## src/rtl/validacao_cedula_credito_if.sv

```systemverilog
// Bus between the vending main FSM (master) and the banknote credit validator (slave).
// Escrow handshake signals exist only when CEDULA_ESCROW_EN is defined.
interface validacao_cedula_credito_if #(
  parameter int NOTE_W = 8,
  parameter int CRED_W = 10
);
  logic [NOTE_W-1:0] entrada_nota;
  logic              nota_strobe;
  logic              atividade;
  logic [2:0]        erro;
  logic [2:0]        state_entrada;
  logic              err_ack;
  logic              clear_credit;
  logic              clear;
  logic [2:0]        erro_code;
  logic [NOTE_W-1:0] nota;
  logic              nota_ok;
  logic [CRED_W-1:0] credito;
  logic              busy;
`ifdef CEDULA_ESCROW_EN
  logic              confirma;
  logic              devolve;
  logic              devolve_nota;

  modport master (
    output entrada_nota, nota_strobe, atividade, erro, state_entrada, err_ack, clear_credit,
           confirma, devolve,
    input  clear, erro_code, nota, nota_ok, credito, busy, devolve_nota
  );
  modport slave (
    input  entrada_nota, nota_strobe, atividade, erro, state_entrada, err_ack, clear_credit,
           confirma, devolve,
    output clear, erro_code, nota, nota_ok, credito, busy, devolve_nota
  );
`else
  modport master (
    output entrada_nota, nota_strobe, atividade, erro, state_entrada, err_ack, clear_credit,
    input  clear, erro_code, nota, nota_ok, credito, busy
  );
  modport slave (
    input  entrada_nota, nota_strobe, atividade, erro, state_entrada, err_ack, clear_credit,
    output clear, erro_code, nota, nota_ok, credito, busy
  );
`endif
endinterface

```

## src/rtl/validacao_cedula_credito.sv

```systemverilog
// Registered banknote validator with credit accumulation, inactivity timeout and latched errors.
// Optional macro CEDULA_ESCROW_EN holds each accepted note in escrow until confirma/devolve.
//
// state   | meaning
// IDLE    | main FSM not in note entry; timer held at 0
// COLLECT | accepting notes, inactivity timer running
// ERROR   | erro_code latched until err_ack
module validacao_cedula_credito #(
  parameter int NOTE_W      = 8,
  parameter int CRED_W      = 10,
  parameter int MAX_CREDIT  = 200,
  parameter int TIMEOUT_CYC = 1000
) (
  input logic                        clk,
  input logic                        reset,
  validacao_cedula_credito_if.slave  bus
);
  localparam int SUM_W = ((CRED_W > NOTE_W) ? CRED_W : NOTE_W) + 1;
  localparam int TMR_W = $clog2(TIMEOUT_CYC);
  localparam logic [TMR_W-1:0] TMO_LAST = TMR_W'(TIMEOUT_CYC - 1);
  localparam logic [SUM_W-1:0] MAX_SUM  = SUM_W'(MAX_CREDIT);

  localparam logic [2:0] ERR_NONE = 3'b000;
  localparam logic [2:0] ERR_NOTE = 3'b001;
  localparam logic [2:0] ERR_TMO  = 3'b011;
  localparam logic [2:0] ERR_OVF  = 3'b100;

  typedef enum logic [1:0] {S_IDLE, S_COLLECT, S_ERROR} state_t;

  state_t            state, state_n;
  logic [TMR_W-1:0]  timer, timer_n;
  logic              clear_n, nota_ok_n, busy_n;
  logic [2:0]        code_n;
  logic [NOTE_W-1:0] nota_n;
  logic [CRED_W-1:0] cred_n;

  logic              entry, note_valid, strobe_blocked;
  logic [SUM_W-1:0]  cred_base, note_sum;

  function automatic logic is_denomination(input logic [NOTE_W-1:0] v);
    return (v == NOTE_W'(2))  || (v == NOTE_W'(5))  || (v == NOTE_W'(10)) ||
           (v == NOTE_W'(20)) || (v == NOTE_W'(50)) || (v == NOTE_W'(100));
  endfunction

  assign entry      = (bus.state_entrada == 3'b000);
  assign note_valid = is_denomination(bus.entrada_nota);
  // Credit consumed this cycle does not count toward overflow of a note arriving with it.
  assign cred_base  = bus.clear_credit ? '0 : SUM_W'(bus.credito);
  assign note_sum   = cred_base + SUM_W'(bus.entrada_nota);

`ifdef CEDULA_ESCROW_EN
  logic              esc_full, esc_full_n, dev_n;
  logic [NOTE_W-1:0] esc_val, esc_val_n;
  logic [SUM_W-1:0]  esc_sum;
  assign esc_sum        = cred_base + SUM_W'(esc_val);
  assign strobe_blocked = esc_full;
`else
  assign strobe_blocked = 1'b0;
`endif

  always_comb begin
    state_n   = state;
    timer_n   = timer;
    clear_n   = 1'b0;
    nota_ok_n = 1'b0;
    code_n    = bus.erro_code;
    nota_n    = bus.nota;
    cred_n    = bus.clear_credit ? '0 : bus.credito;
`ifdef CEDULA_ESCROW_EN
    esc_full_n = esc_full;
    esc_val_n  = esc_val;
    dev_n      = 1'b0;
`endif
    case (state)
      S_IDLE: begin
        timer_n = '0;
        if (entry) state_n = S_COLLECT;
      end
      S_COLLECT: begin
        if (!entry) begin
          state_n = S_IDLE;
          timer_n = '0;
        end else if (bus.erro == 3'b001) begin
          state_n = S_ERROR;
          code_n  = ERR_NOTE;
          timer_n = '0;
        end else if (bus.nota_strobe && bus.atividade) begin
          if (!note_valid || strobe_blocked) begin
            state_n = S_ERROR;
            code_n  = ERR_NOTE;
            timer_n = '0;
          end else begin
`ifdef CEDULA_ESCROW_EN
            esc_full_n = 1'b1;
            esc_val_n  = bus.entrada_nota;
            clear_n    = 1'b1;
            timer_n    = '0;
`else
            if (note_sum > MAX_SUM) begin
              state_n = S_ERROR;
              code_n  = ERR_OVF;
              timer_n = '0;
            end else begin
              cred_n    = CRED_W'(note_sum);
              nota_n    = bus.entrada_nota;
              nota_ok_n = 1'b1;
              clear_n   = 1'b1;
              timer_n   = '0;
            end
`endif
          end
`ifdef CEDULA_ESCROW_EN
        end else if (bus.confirma && esc_full) begin
          // Escrow stays full on overflow so the user can still ask for the note back.
          if (esc_sum > MAX_SUM) begin
            state_n = S_ERROR;
            code_n  = ERR_OVF;
            timer_n = '0;
          end else begin
            cred_n     = CRED_W'(esc_sum);
            nota_n     = esc_val;
            nota_ok_n  = 1'b1;
            esc_full_n = 1'b0;
            clear_n    = 1'b1;
            timer_n    = '0;
          end
        end else if (bus.devolve && esc_full) begin
          dev_n      = 1'b1;
          esc_full_n = 1'b0;
          clear_n    = 1'b1;
          timer_n    = '0;
`endif
        end else if (bus.atividade) begin
          clear_n = 1'b1;
          timer_n = '0;
        end else if (timer == TMO_LAST) begin
          state_n = S_ERROR;
          code_n  = ERR_TMO;
          timer_n = '0;
`ifdef CEDULA_ESCROW_EN
          if (esc_full) begin
            dev_n      = 1'b1;
            esc_full_n = 1'b0;
          end
`endif
        end else begin
          timer_n = timer + 1'b1;
        end
      end
      S_ERROR: begin
        timer_n = '0;
        if (bus.err_ack) begin
          code_n  = ERR_NONE;
          state_n = entry ? S_COLLECT : S_IDLE;
        end
      end
      default: begin
        state_n = S_IDLE;
        timer_n = '0;
      end
    endcase
    busy_n = (state_n != S_IDLE);
  end

  always_ff @(posedge clk) begin
    if (reset) begin
      state         <= S_IDLE;
      timer         <= '0;
      bus.clear     <= 1'b0;
      bus.erro_code <= ERR_NONE;
      bus.nota      <= '0;
      bus.nota_ok   <= 1'b0;
      bus.credito   <= '0;
      bus.busy      <= 1'b0;
    end else begin
      state         <= state_n;
      timer         <= timer_n;
      bus.clear     <= clear_n;
      bus.erro_code <= code_n;
      bus.nota      <= nota_n;
      bus.nota_ok   <= nota_ok_n;
      bus.credito   <= cred_n;
      bus.busy      <= busy_n;
    end
  end

`ifdef CEDULA_ESCROW_EN
  always_ff @(posedge clk) begin
    if (reset) begin
      esc_full         <= 1'b0;
      esc_val          <= '0;
      bus.devolve_nota <= 1'b0;
    end else begin
      esc_full         <= esc_full_n;
      esc_val          <= esc_val_n;
      bus.devolve_nota <= dev_n;
    end
  end
`endif
endmodule

```

## src/flat_wrapper.sv

```systemverilog
// flat-port wrapper written by rule: the top's interface ports become plain ports
module validacao_cedula_credito_flat 
#(
  parameter int NOTE_W      = 8,
  parameter int CRED_W      = 10,
  parameter int MAX_CREDIT  = 200,
  parameter int TIMEOUT_CYC = 1000
)
  (clk, reset, bus_entrada_nota, bus_nota_strobe, bus_atividade, bus_erro, bus_state_entrada, bus_err_ack, bus_clear_credit, bus_clear, bus_erro_code, bus_nota, bus_nota_ok, bus_credito, bus_busy);
  validacao_cedula_credito_if #(.NOTE_W(NOTE_W), .CRED_W(CRED_W)) bus_i ();
  input logic clk;
  input logic reset;
  input wire logic [$bits(bus_i.entrada_nota)-1:0] bus_entrada_nota;
  input wire logic [$bits(bus_i.nota_strobe)-1:0] bus_nota_strobe;
  input wire logic [$bits(bus_i.atividade)-1:0] bus_atividade;
  input wire logic [$bits(bus_i.erro)-1:0] bus_erro;
  input wire logic [$bits(bus_i.state_entrada)-1:0] bus_state_entrada;
  input wire logic [$bits(bus_i.err_ack)-1:0] bus_err_ack;
  input wire logic [$bits(bus_i.clear_credit)-1:0] bus_clear_credit;
  output wire logic [$bits(bus_i.clear)-1:0] bus_clear;
  output wire logic [$bits(bus_i.erro_code)-1:0] bus_erro_code;
  output wire logic [$bits(bus_i.nota)-1:0] bus_nota;
  output wire logic [$bits(bus_i.nota_ok)-1:0] bus_nota_ok;
  output wire logic [$bits(bus_i.credito)-1:0] bus_credito;
  output wire logic [$bits(bus_i.busy)-1:0] bus_busy;
  assign bus_i.entrada_nota = bus_entrada_nota;
  assign bus_i.nota_strobe = bus_nota_strobe;
  assign bus_i.atividade = bus_atividade;
  assign bus_i.erro = bus_erro;
  assign bus_i.state_entrada = bus_state_entrada;
  assign bus_i.err_ack = bus_err_ack;
  assign bus_i.clear_credit = bus_clear_credit;
  assign bus_clear = bus_i.clear;
  assign bus_erro_code = bus_i.erro_code;
  assign bus_nota = bus_i.nota;
  assign bus_nota_ok = bus_i.nota_ok;
  assign bus_credito = bus_i.credito;
  assign bus_busy = bus_i.busy;
  validacao_cedula_credito #(.NOTE_W(NOTE_W), .CRED_W(CRED_W), .MAX_CREDIT(MAX_CREDIT), .TIMEOUT_CYC(TIMEOUT_CYC)) u_core (.clk(clk), .reset(reset), .bus(bus_i));
endmodule
```

## config.mk

```make
export PLATFORM = asap7
export DESIGN_NAME = validacao_cedula_credito_flat
export DESIGN_NICKNAME = d
export VERILOG_FILES = /design/src/rtl/validacao_cedula_credito_if.sv /design/src/rtl/validacao_cedula_credito.sv /design/src/flat_wrapper.sv
export SDC_FILE = /design/constraint.sdc
export NUM_CORES = 1
export LEC_CHECK = 0
export ABC_AREA = 1
export BUFFER_PORTS_ARGS = -buffer_cell BUFx2_ASAP7_75t_R
export CAP_MARGIN = 0
export CELL_PAD_IN_SITES_DETAIL_PLACEMENT = 2
export CELL_PAD_IN_SITES_GLOBAL_PLACEMENT = 2
export CORE_MARGIN = 0.5
export CORE_UTILIZATION = 37
export CORNER = TC
export CTS_BUF_LIST = BUFx8_ASAP7_75t_R BUFx16f_ASAP7_75t_R
export DETAILED_ROUTE_END_ITERATION = 12
export PLACE_DENSITY_LB_ADDON = 0.1
export SYNTH_ARGS = -nofsm -noshare
export SYNTH_HDL_FRONTEND = slang
export SYNTH_SLANG_ARGS = --single-unit
```

## constraint.sdc

```tcl
# times in ps, capacitances in fF
create_clock -name clk -period 510 [get_ports clk]
set_clock_uncertainty 15 [all_clocks]
set_input_delay 102 -clock clk [delete_from_list [all_inputs] [get_ports clk]]
set_output_delay 102 -clock clk [all_outputs]
set_load 2 [all_outputs]
```

==> impl_results.md, run 1 <==
* Largest family of logic cells by synthesized area: simple AND/OR/NAND/NOR gates
* Setup bufs post-CTS at 0
* Critical path endpoint category: flip-flop
* Most frequent cells in the layout: 68 x INVx1, 43 x BUFx2, 36 x DFFHQNx1
* Mapped Area at 38.8 µm²
* Max-slew headroom at 0.678
* Leak at 39.4 nW
* FF+latch count, synth at 36
* Core area at 101 µm²
* Hold_buf cts at 0
* Setup crit start kind: input port
* Post-DP HPWL at 639 µm
* Int Pwr at 0.000141 W
* Fraction of layout instances using a drive strength above 1 at 0.289
* Die width at 11.2 µm
* Min Tclk post-route at 440 ps
* RSZ-0062 raised after global routing: false
* WP data arrival at 460 ps
* Post-route non-filler standard cell count at 444
* Xor and xnor area share after synthesis at 0.0583
* # DRC at 0
* Simple-Gate Fraction of Synth Area at 0.312
* GRT Util Overall at 0.0807
* GPL Wtd Cong at 0.523
* Post-synthesis adder-cell area fraction at 0
* Congestion Overflow GR at 0
* Required time worst endpoint at 531 ps
* H-tree Lvls at 2
* Post-CTS sizing at 0
* Synthesis warning total at 1
* Post-synthesis compound-gate area fraction at 0.225
* Largest net degree at the start of global routing at 18
* Cts bufs inserted at 5
* Register area share after synthesis at 0.271
* DRT Pass-1 Iters at 2
* Clock power share at 0.426
* CTS tree: built
* Final max-slew violation count at 0
* Critical setup path kind: input port to flip-flop
* Hold Path Class: flip-flop to flip-flop
* Logic gate share of total power at 0.126
* DR top layer: M5
* Critical path fanouts, max at 15
* Detailed Route Iter0 Violations at 19
* FP Rows at 37
* Worst ir drop on vdd at 1.11 mV
* WL M4 at 34 µm
* DRT antenna net count at 0
* Outcome: complete, no violations
* Cells after synthesis at 328
* MaxCap Viol Count at 0
* WL/cell at 1.73 µm
* Layout area overhead at 13.5%
* NetSw at 0.0000470 W
* Worst-Skew Late Latency at 49 ps
* Worst-margin pin slew at 103 ps
* M3 WL at 362 µm
* I/O Pins at 44
* Commonest non-fill, non-tap cell in the layout: INVx1
* Total number of vias at 2,652
* Die H at 11.2 µm
* Hold Vio Cnt, Final at 0
* CTS sink cnt at 36
* Placed cells at 436
* Max Freq at 2270 MHz
* Vias in the first global route at 2,734
* Final worst slack at 70.3 ps
* WL M2 at 355 µm
* Pre-CTS WS at 13.2 ps
* Buffers on Ports at 43
* Power Density at 4260 mW/mm²
* Number of fill cells in the layout at 678
* Reg power frac at 0.448
* Vias/cell at 5.97
* Clock-pin slew on the worst setup and hold paths at 16 ps
* Avg Synthesized Cell Area at 0.118 µm²
* Synth unique cells at 37
* Initial core utilization at 0.382
* Period utilization at 0.862
* Net switching fraction of the power at 0.250
* Setup Viol. Count Final at 0
* Setup TNS at 0 ps
* Clk buf depth at 2
* Diodes inserted at 0
* Die footprint at 126 µm²
* Root buf cell: BUFx8
* Final WL at 770 µm
* First-pass GRT wire length at 1.30 mm
* Nets at 389
* Syn Nets at 348
## metal layers
| layer | GRT usage | vias to the layer above |
|---|---|---|
| M1 | - | 1108 |
| M7 | 0 | - |
| M4 | 0.0197 | 29 |
| M5 | 0.0191 | 0 |
| M3 | 0.159 | 66 |
| M6 | 0 | 0 |
| M2 | 0.195 | 1449 |
## worst paths after layout
| kind | from | endpoint | slack, ps | cells past startpoint |
|---|---|---|---|---|
| setup / recovery | bus_clear_credit | u_core.bus.erro_code[1] | 70 | 16 |
| hold reg to reg | u_core.bus.nota[7] | u_core.bus.nota[7] | 41 | 1 |
| hold / removal | u_core.bus.nota[7] | u_core.bus.nota[7] | 41 | 1 |
| setup reg to reg | u_core.bus.credito[1] | u_core.bus.erro_code[1] | 93 | 14 |
## metrics by stage
step | power (W) | hold slack, ps | utilization | instance area [µm²]
floorplan | 0.000106 | 37.1 | - | 38.8
finish | 0.000188 | 41.1 | 0.434 | 44.0
global placement | 0.000111 | 41.5 | 0.421 | 42.7
global route | 0.000193 | 43.8 | 0.434 | 44.0
detailed placement | 0.000111 | 40.5 | 0.421 | 42.7
CTS | 0.000190 | 41.6 | 0.434 | 44.0
## critical path, cell delays in order
cell     delay [ps]
BUFx2            22
BUFx6f           27
NOR2x2           15
NAND2x1          24
OAI21x1          30
AOI21x1          30
NOR2x1           24
OAI21x1          22
NAND2x2          14
NOR2x2           14
INVx2             8
AOI21x1          19
AND2x6           41
NOR2x2           25
AND2x2           28
NOR2x2           10
## state kept, by name, indices dropped and copies added, names as in the netlist
name	flops
u_core.bus.nota_ok	1
u_core.bus.erro_code	3
u_core.timer	10
u_core.bus.clear	1
u_core.bus.busy	1
u_core.bus.credito	10
u_core.state	2
u_core.bus.nota	8
## kinds of logic (layout without fill, tap and decap cells)
logic type | count (synthesis) | in the layout
AOI/OAI and AO/OA | 77 | 77
xor gates and xnor gates | 14 | 14
buffers and inverters | 86 | 128
DFF | 36 | 36
and+or+nand+nor | 115 | 115
## synthesized netlist by cell type, drive strengths merged
master	instances	area (µm²)
AND2	13	1.22
AND3	17	1.49
AND5	1	0.117
AO21	9	0.787
AO32	1	0.117
AOI21	25	2.92
AOI211	2	0.350
BUF	14	1.88
DFFHQN	36	10.5
INV	72	3.31
NAND2	25	2.30
NAND3	14	2.25
NOR2	33	3.41
NOR3	3	0.481
OA21	8	0.816
OA211	1	0.117
OAI21	31	3.62
OR2	1	0.0875
OR3	6	0.525
OR4	1	0.102
OR5	1	0.117
XNOR2	4	0.656
XOR2	10	1.60
## cell type report
cell class | count | area [µm²] | share of cell area
multi-input cells | 206 | 23.1 | 0.525
flip-flops and latches | 36 | 10.5 | 0.239
repair buffers | 48 | 3.63 | 0.0825
inverters | 72 | 3.31 | 0.0752
well taps | 74 | 2.16 | 0.0490
clock buffers | 6 | 1.20 | 0.0272
clock inverters | 2 | 0.131 | 0.00298
## power by group through the flow
stage               registers (W)   logic, W  clock network, W
global route            0.0000840  0.0000249         0.0000842
global placement        0.0000871  0.0000237                 0
finish                  0.0000841  0.0000236         0.0000799
floorplan               0.0000870  0.0000192                 0
detailed placement      0.0000871  0.0000238                 0
CTS                     0.0000842  0.0000239         0.0000817
Power figures use the tool's default switching activity.
==> run 2: changes to the inputs <==
Settings changed: CTS_BUF_LIST BUFx8_ASAP7_75t_R BUFx16f_ASAP7_75t_R to not set.
==> run 2 against run 1 <==
Compared with the run above:
- die area is the same
- clock power decreased by 14%
- power fell by 6.3%
- largest power group unchanged
- sequential power decreased by 1%
- sequential cell count unchanged
- largest cell class unchanged
- hold slack got worse by 1.0 ps
- design area down 0.56%
==> impl_results.md, run 2 (same netlist as run 1, synthesis figures left out) <==
* Worst path max stage delay at 41 ps (about the same)
* FP Rows at 37 (unchanged)
* Diodes inserted at 0 (unchanged)
* Crit path to: u_core.bus.erro_code[1]
* Commonest non-fill, non-tap cell in the layout: INVx1
* H-tree Lvls at 2 (unchanged)
* Critical Path Source: bus_clear_credit
* Power Density at 4020 mW/mm² (-5.7%)
* WP data arrival at 460 ps (about the same)
* Critical path endpoint category: flip-flop
* Total power at 0.000176 W (-6.3%)
* Critical setup path kind: input port to flip-flop
* Final max-slew violation count at 0 (unchanged)
* Top flop regs: u_core.bus.credito x10, u_core.timer x10, u_core.bus.nota x8
* Reg power frac at 0.473 (+0.025)
* Worst-Skew Late Latency at 54 ps (+5 ps)
* Fraction of layout instances using a drive strength above 1 at 0.289 (unchanged)
* CTS tree: built
* Hold Path Class: flip-flop to flip-flop
* WL M2 at 356 µm (+0.28%)
* Top cell by count, worst path: NOR2x2
* Max Freq at 2300 MHz (+1.3%)
* Detailed Route Iter0 Violations at 14 (-5)
* Most frequent cells in the layout: 68 x INVx1, 48 x BUFx2, 36 x DFFHQNx1
* Max-slew headroom at 0.677 (-0.000782)
* Vias/cell at 5.97 (-0.11%)
* Initial core utilization at 0.382 (unchanged)
* M3 WL at 362 µm (unchanged)
* Die width at 11.2 µm (unchanged)
* # DRC at 0 (unchanged)
* Slowest cell on crit path: AND2x6
* Buffers on Ports at 43 (unchanged)
* Min Tclk post-route at 434 ps (-5.52 ps)
* RR Endpoint: u_core.bus.erro_code[1]
* Die footprint at 126 µm² (unchanged)
* Required time worst endpoint at 536 ps (+5 ps)
* Nets at 389 (unchanged)
* Placed instance area at 42.7 µm² (unchanged)
* DRT Pass-1 Iters at 2 (unchanged)
* CTS sink cnt at 36 (unchanged)
* Setup crit start kind: input port
* Hold_buf cts at 0 (unchanged)
* Final WL at 771 µm (+0.13%)
* First-pass GRT wire length at 1.30 mm (unchanged)
* Clk buf depth at 2 (unchanged)
* Final hold slack at 40.1 ps (-1.02 ps)
* Setup TNS at 0 ps (unchanged)
* Post-CTS sizing at 0 (unchanged)
* Setup bufs post-CTS at 0 (unchanged)
* Worst ir drop on vdd at 1.12 mV (+0.42%)
* Vias in the first global route at 2,719 (-0.55%)
* RSZ-0062 raised after global routing: false
* I/O Pins at 44 (unchanged)
* WL/cell at 1.74 µm (+0.13%)
* WL M4 at 33 µm (-2.9%)
* Hold Vio Cnt, Final at 0 (unchanged)
* Total number of vias at 2,649 (-0.11%)
* Congestion Overflow GR at 0 (unchanged)
* Root buf cell: BUFx2
* Die H at 11.2 µm (unchanged)
* Layout area overhead at 12.9%
* Leak at 39.0 nW (-1.0%)
* Setup Viol. Count Final at 0 (unchanged)
* Outcome: complete, no violations
* GPL Wtd Cong at 0.523 (unchanged)
* Worst-margin pin slew at 103 ps (+0.250 ps)
* MaxCap Viol Count at 0 (unchanged)
* Reg2Reg Launch Point: u_core.bus.credito[1]
* Net switching fraction of the power at 0.260 (+0.00947)
* Worst path cell trace: BUFx2, BUFx6f, NOR2x2, NAND2x1, OAI21x1, AOI21x1, NOR2x1, OAI21x1, NAND2x2, NOR2x2, INVx2, AOI21x1, AND2x6, NOR2x2, AND2x2, NOR2x2
* NetSw at 0.0000457 W (-2.7%)
* Post-route cell area at 43.8 µm² (-0.56%)
* DRT antenna net count at 0 (unchanged)
* GRT Util Overall at 0.0807 (unchanged)
* Logic gate share of total power at 0.134 (+0.008)
* Clock power share at 0.393 (-0.033)
* Clock-pin slew on the worst setup and hold paths at 36 ps (+20 ps)
* Period utilization at 0.851 (-0.0108)
* Core area at 101 µm² (unchanged)
* Reg2reg path depth at 14 (unchanged)
* Largest net degree at the start of global routing at 18 (unchanged)
* Flop2flop setup slack at 88 ps (-5 ps)
* Post-DP HPWL at 639 µm (unchanged)
* Cts bufs inserted at 5 (unchanged)
* Int Pwr at 0.000130 W (-7.4%)
* Critical path fanouts, max at 15 (unchanged)
## run 2: changes by cell type in the layout (fill, tap and decap cells not counted), sizes merged
cell / change
INV: -1
BUF: +1
## run 2: per-layer routing
| metal | track usage | part of all wire |
|---|---|---|
| M2 | 0.197 | 0.46 |
| M7 | 0 | 0 |
| M3 | 0.159 | 0.47 |
| M4 | 0.0188 | 0.043 |
| M6 | 0 | 0 |
| M5 | 0.0177 | 0.025 |
## run 2: power groups by stage
stage          sequential (W)  combinational [W]   clock, W
6_report            0.0000832          0.0000236  0.0000691
5_1_grt             0.0000832          0.0000249  0.0000732
4_1_cts             0.0000832          0.0000239  0.0000708
3_5_place_dp        0.0000871          0.0000238          0
3_3_place_gp        0.0000871          0.0000237          0
2_1_floorplan       0.0000870          0.0000192          0
## run 2: critical path: cells and delay by family
family,cells,cell delay [ps]
AO/OA/AOI/OAI,4,100
buffers and inverters,3,57
AND/OR/NAND/NOR,9,194
## run 2: how the worst min path moves through the flow
stage                             from  slack, ps  cells after the start                 end
global placement    u_core.bus.nota[7]         41                      1  u_core.bus.nota[7]
floorplan           u_core.bus.nota[7]         37                      1  u_core.bus.nota[7]
global route        u_core.bus.nota[7]         43                      1  u_core.bus.nota[7]
CTS                 u_core.bus.nota[7]         41                      1  u_core.bus.nota[7]
detailed placement  u_core.bus.nota[7]         40                      1  u_core.bus.nota[7]
finish              u_core.bus.nota[7]         40                      1  u_core.bus.nota[7]
## run 2: layout make-up
class | count | area (µm²)
repair buffers | 48 | 3.63
inverters | 72 | 3.31
clock inverters | 1 | 0.0729
multi-input cells | 206 | 23.1
well taps | 74 | 2.16
clock buffers | 7 | 1.01
flip-flops and latches | 36 | 10.5
fillers | 688 | 57.7
## run 2: per-stage QoR
| stage | instances | setup WS, ps | utilization |
|---|---|---|---|
| after floorplan | 328 | 81.3 | - |
| after global placement | 436 | 20.1 | 0.421 |
| after detailed placement | 436 | 13.2 | 0.421 |
| after CTS | 444 | 76.2 | 0.431 |
| after global routing | 444 | 62.8 | 0.431 |
| final | 444 | 75.8 | 0.431 |
==> run 3: changes to the inputs <==
--- a/config.mk
+++ b/config.mk
@@ -9,8 +9,8 @@
 export BUFFER_PORTS_ARGS = -buffer_cell BUFx2_ASAP7_75t_R
 export CAP_MARGIN = 0
-export CELL_PAD_IN_SITES_DETAIL_PLACEMENT = 2
-export CELL_PAD_IN_SITES_GLOBAL_PLACEMENT = 2
+export CELL_PAD_IN_SITES_DETAIL_PLACEMENT = 0
+export CELL_PAD_IN_SITES_GLOBAL_PLACEMENT = 1
 export CORE_MARGIN = 0.5
-export CORE_UTILIZATION = 37
+export CORE_UTILIZATION = 45
 export CORNER = TC
 export DETAILED_ROUTE_END_ITERATION = 12
==> constraint.sdc (replaced) <==
# times in ps, capacitances in fF
create_clock -name clk -period 510 [get_ports clk]
set_clock_uncertainty 15 [all_clocks]
set_input_delay 25.5 -clock clk [delete_from_list [all_inputs] [get_ports clk]]
set_output_delay 25.5 -clock clk [all_outputs]
set_load 2 [all_outputs]
==> run 3 against run 2 <==
Compared with the run above:
- first-iteration DRC count is 100% higher
- combinational power hardly changed
- register-to-register slack worse by 16 ps
- via count is 1.3% lower
- die area is 16% lower
- largest power group unchanged
- power is 2.5% lower
- critical endpoint is now u_core.bus.nota[2]
==> impl_results.md, run 3 (same netlist as run 1, synthesis figures left out) <==
* DRT antenna net count at 0 (unchanged)
* Initial core utilization at 0.457 (+0.0751)
* Sequential standard cell area at 10.5 µm² (unchanged)
* Nets at 400 (+2.8%)
* Total number of vias at 2,615 (-1.3%)
* Die width at 10.3 µm (-8.5%)
* Hold-critical path depth at 6 (+5)
* Detailed Route Iter0 Violations at 28 (+14)
* Placed instance area at 42.1 µm² (-1.4%)
* RSZ-0062 raised after global routing: false
* H-tree Lvls at 2 (unchanged)
* Worst-margin pin slew at 172 ps (+68.5 ps)
* Diodes inserted at 0 (unchanged)
* MaxCap Viol Count at 0 (unchanged)
* Leak at 39.7 nW (+1.8%)
* Clock-pin slew on the worst setup and hold paths at 40 ps (+4 ps)
* Setup Viol. Count Final at 0 (unchanged)
* Die H at 10.3 µm (-8.5%)
* WP data arrival at 468 ps (+8 ps)
* # DRC at 0 (unchanged)
* Area occupied by multi-input gates at 23.1 µm² (unchanged)
* DRT Pass-1 Iters at 3 (+1)
* WL/cell at 1.47 µm (-16%)
* Core area at 84.8 µm² (-16%)
* Max Freq at 2280 MHz (-0.95%)
* CTS sink cnt at 36 (unchanged)
* Fraction of layout instances using a drive strength above 1 at 0.310 (+0.0205)
* Commonest non-fill, non-tap cell in the layout: INVx1
* Setup crit start kind: flip-flop
* CTS tree: built
* Period utilization at 0.859 (+0.00813)
* I/O Pins at 44 (unchanged)
* Power Density at 3880 mW/mm² (-3.5%)
* Setup TNS at 0 ps (unchanged)
* Layout area overhead at 14.0%
* GRT Util Overall at 0.0816 (+0.000884)
* Largest net degree at the start of global routing at 18 (unchanged)
* Post-DP HPWL at 523 µm (-18%)
* Root buf cell: BUFx2
* Clk buf depth at 2 (unchanged)
* Post-route cell area at 44.2 µm² (+0.97%)
* Hold Path Class: input port to flip-flop
* Required time worst endpoint at 540 ps (+4 ps)
* Die footprint at 106 µm² (-16%)
* Most frequent cells in the layout: 68 x INVx1, 63 x BUFx2, 36 x DFFHQNx1
* Worst-Skew Late Latency at 56 ps (+2 ps)
* Hold Vio Cnt, Final at 0 (unchanged)
* Pre-CTS WS at 50.9 ps (+37.7 ps)
* Worst ir drop on vdd at 1.46 mV (+30%)
* Number of fill cells in the layout at 488 (-29%)
* Final max-slew violation count at 0 (unchanged)
* Critical path endpoint category: flip-flop
* Vias/cell at 5.82 (-2.4%)
* Cts bufs inserted at 5 (unchanged)
* Final WL at 658 µm (-15%)
* Vias in the first global route at 2,521 (-7.3%)
* Congestion Overflow GR at 0 (unchanged)
* Top flop regs: u_core.bus.credito x10, u_core.timer x10, u_core.bus.nota x8
* Final core utilization at 0.521 (+0.0897)
* Final worst slack at 71.7 ps (-4.15 ps)
* Critical path fanouts, max at 15 (unchanged)
* First-pass GRT wire length at 1.13 mm (-13%)
* Critical setup path kind: flip-flop to flip-flop
* Buffers on Ports at 43 (unchanged)
* Max-slew headroom at 0.463 (-0.214)
* FP Rows at 34 (-8.1%)
* Outcome: complete, no violations
* Reg2reg path depth at 15 (+1)
* GPL Wtd Cong at 0.523 (about the same)
* Min Tclk post-route at 438 ps (+4.15 ps)
run 3: changes by cell type in the layout (fill, tap and decap cells not counted):
cell	change
BUFx2	+15
BUFx3	-3
BUFx10	-1
BUFx6f	-1
INVx6	+1
run 3: worst max-delay path, cell delays in order (launching register included):
cell and delay [ps]:
DFFHQNx1 80, NOR2x2 24, NAND2x1 25, OAI21x1 31
XOR2x2 42, NAND2x2 13, OAI21x1 17, NAND2x2 16
NOR2x2 14, INVx2 9, AOI21x1 15, AND2x6 39
INVx8 23, OAI21x1 14, AOI21x1 16, BUFx2 23
run 3: cell type report:
| type | instances | area share |
|---|---|---|
| Clock inverter | 2 | 0.00429 |
| Multi-Input combinational cell | 206 | 0.522 |
| Sequential cell | 36 | 0.238 |
| Timing Repair Buffer | 59 | 0.0977 |
| Inverter | 72 | 0.0749 |
| Clock buffer | 6 | 0.0182 |
| Tap cell | 68 | 0.0449 |
run 3: timing repair:
action                    CTS  global route
resized for setup           0             0
hold buffers               15             0
hold endpoints to repair   17             0
setup buffers               0             0
run 3: worst paths after layout:
check,endpoint,start,slack (ps)
max,u_core.bus.nota[2],u_core.bus.credito[1],72
min,u_core.bus.busy,bus_err_ack,9
max reg2reg,u_core.bus.nota[2],u_core.bus.credito[1],72
min reg2reg,u_core.bus.nota[7],u_core.bus.nota[7],39
run 3: through the flow:
stage,instances,total power (W),hold slack [ps]
3_5_place_dp,426,0.000110,39.5
4_1_cts,449,0.000174,7.98
3_3_place_gp,426,0.000110,39.6
5_1_grt,449,0.000177,10.0
2_1_floorplan,328,0.000106,22.4
6_report,449,0.000171,9.30
run 3: power breakdown:
part | internal [W] | leakage [nW] | total [W] | switching (W)
sequential | 0.0000830 | 7.87 | 0.0000831 | 0.000000170
clock | 0.0000316 | 1.29 | 0.0000647 | 0.0000330
combinational | 0.00000901 | 30.5 | 0.0000236 | 0.0000146
total | 0.000124 | 39.7 | 0.000171 | 0.0000478
run 3: metal layers:
layer / up-vias / global-route usage / wire, µm
M1: 1130 / - / -
M2: 1343 / 0.195 / 284
M3: 113 / 0.159 / 311
M4: 29 / 0.0225 / 47
M5: 0 / 0.0206 / 15
M6: 0 / 0 / 0
M7: - / 0 / 0
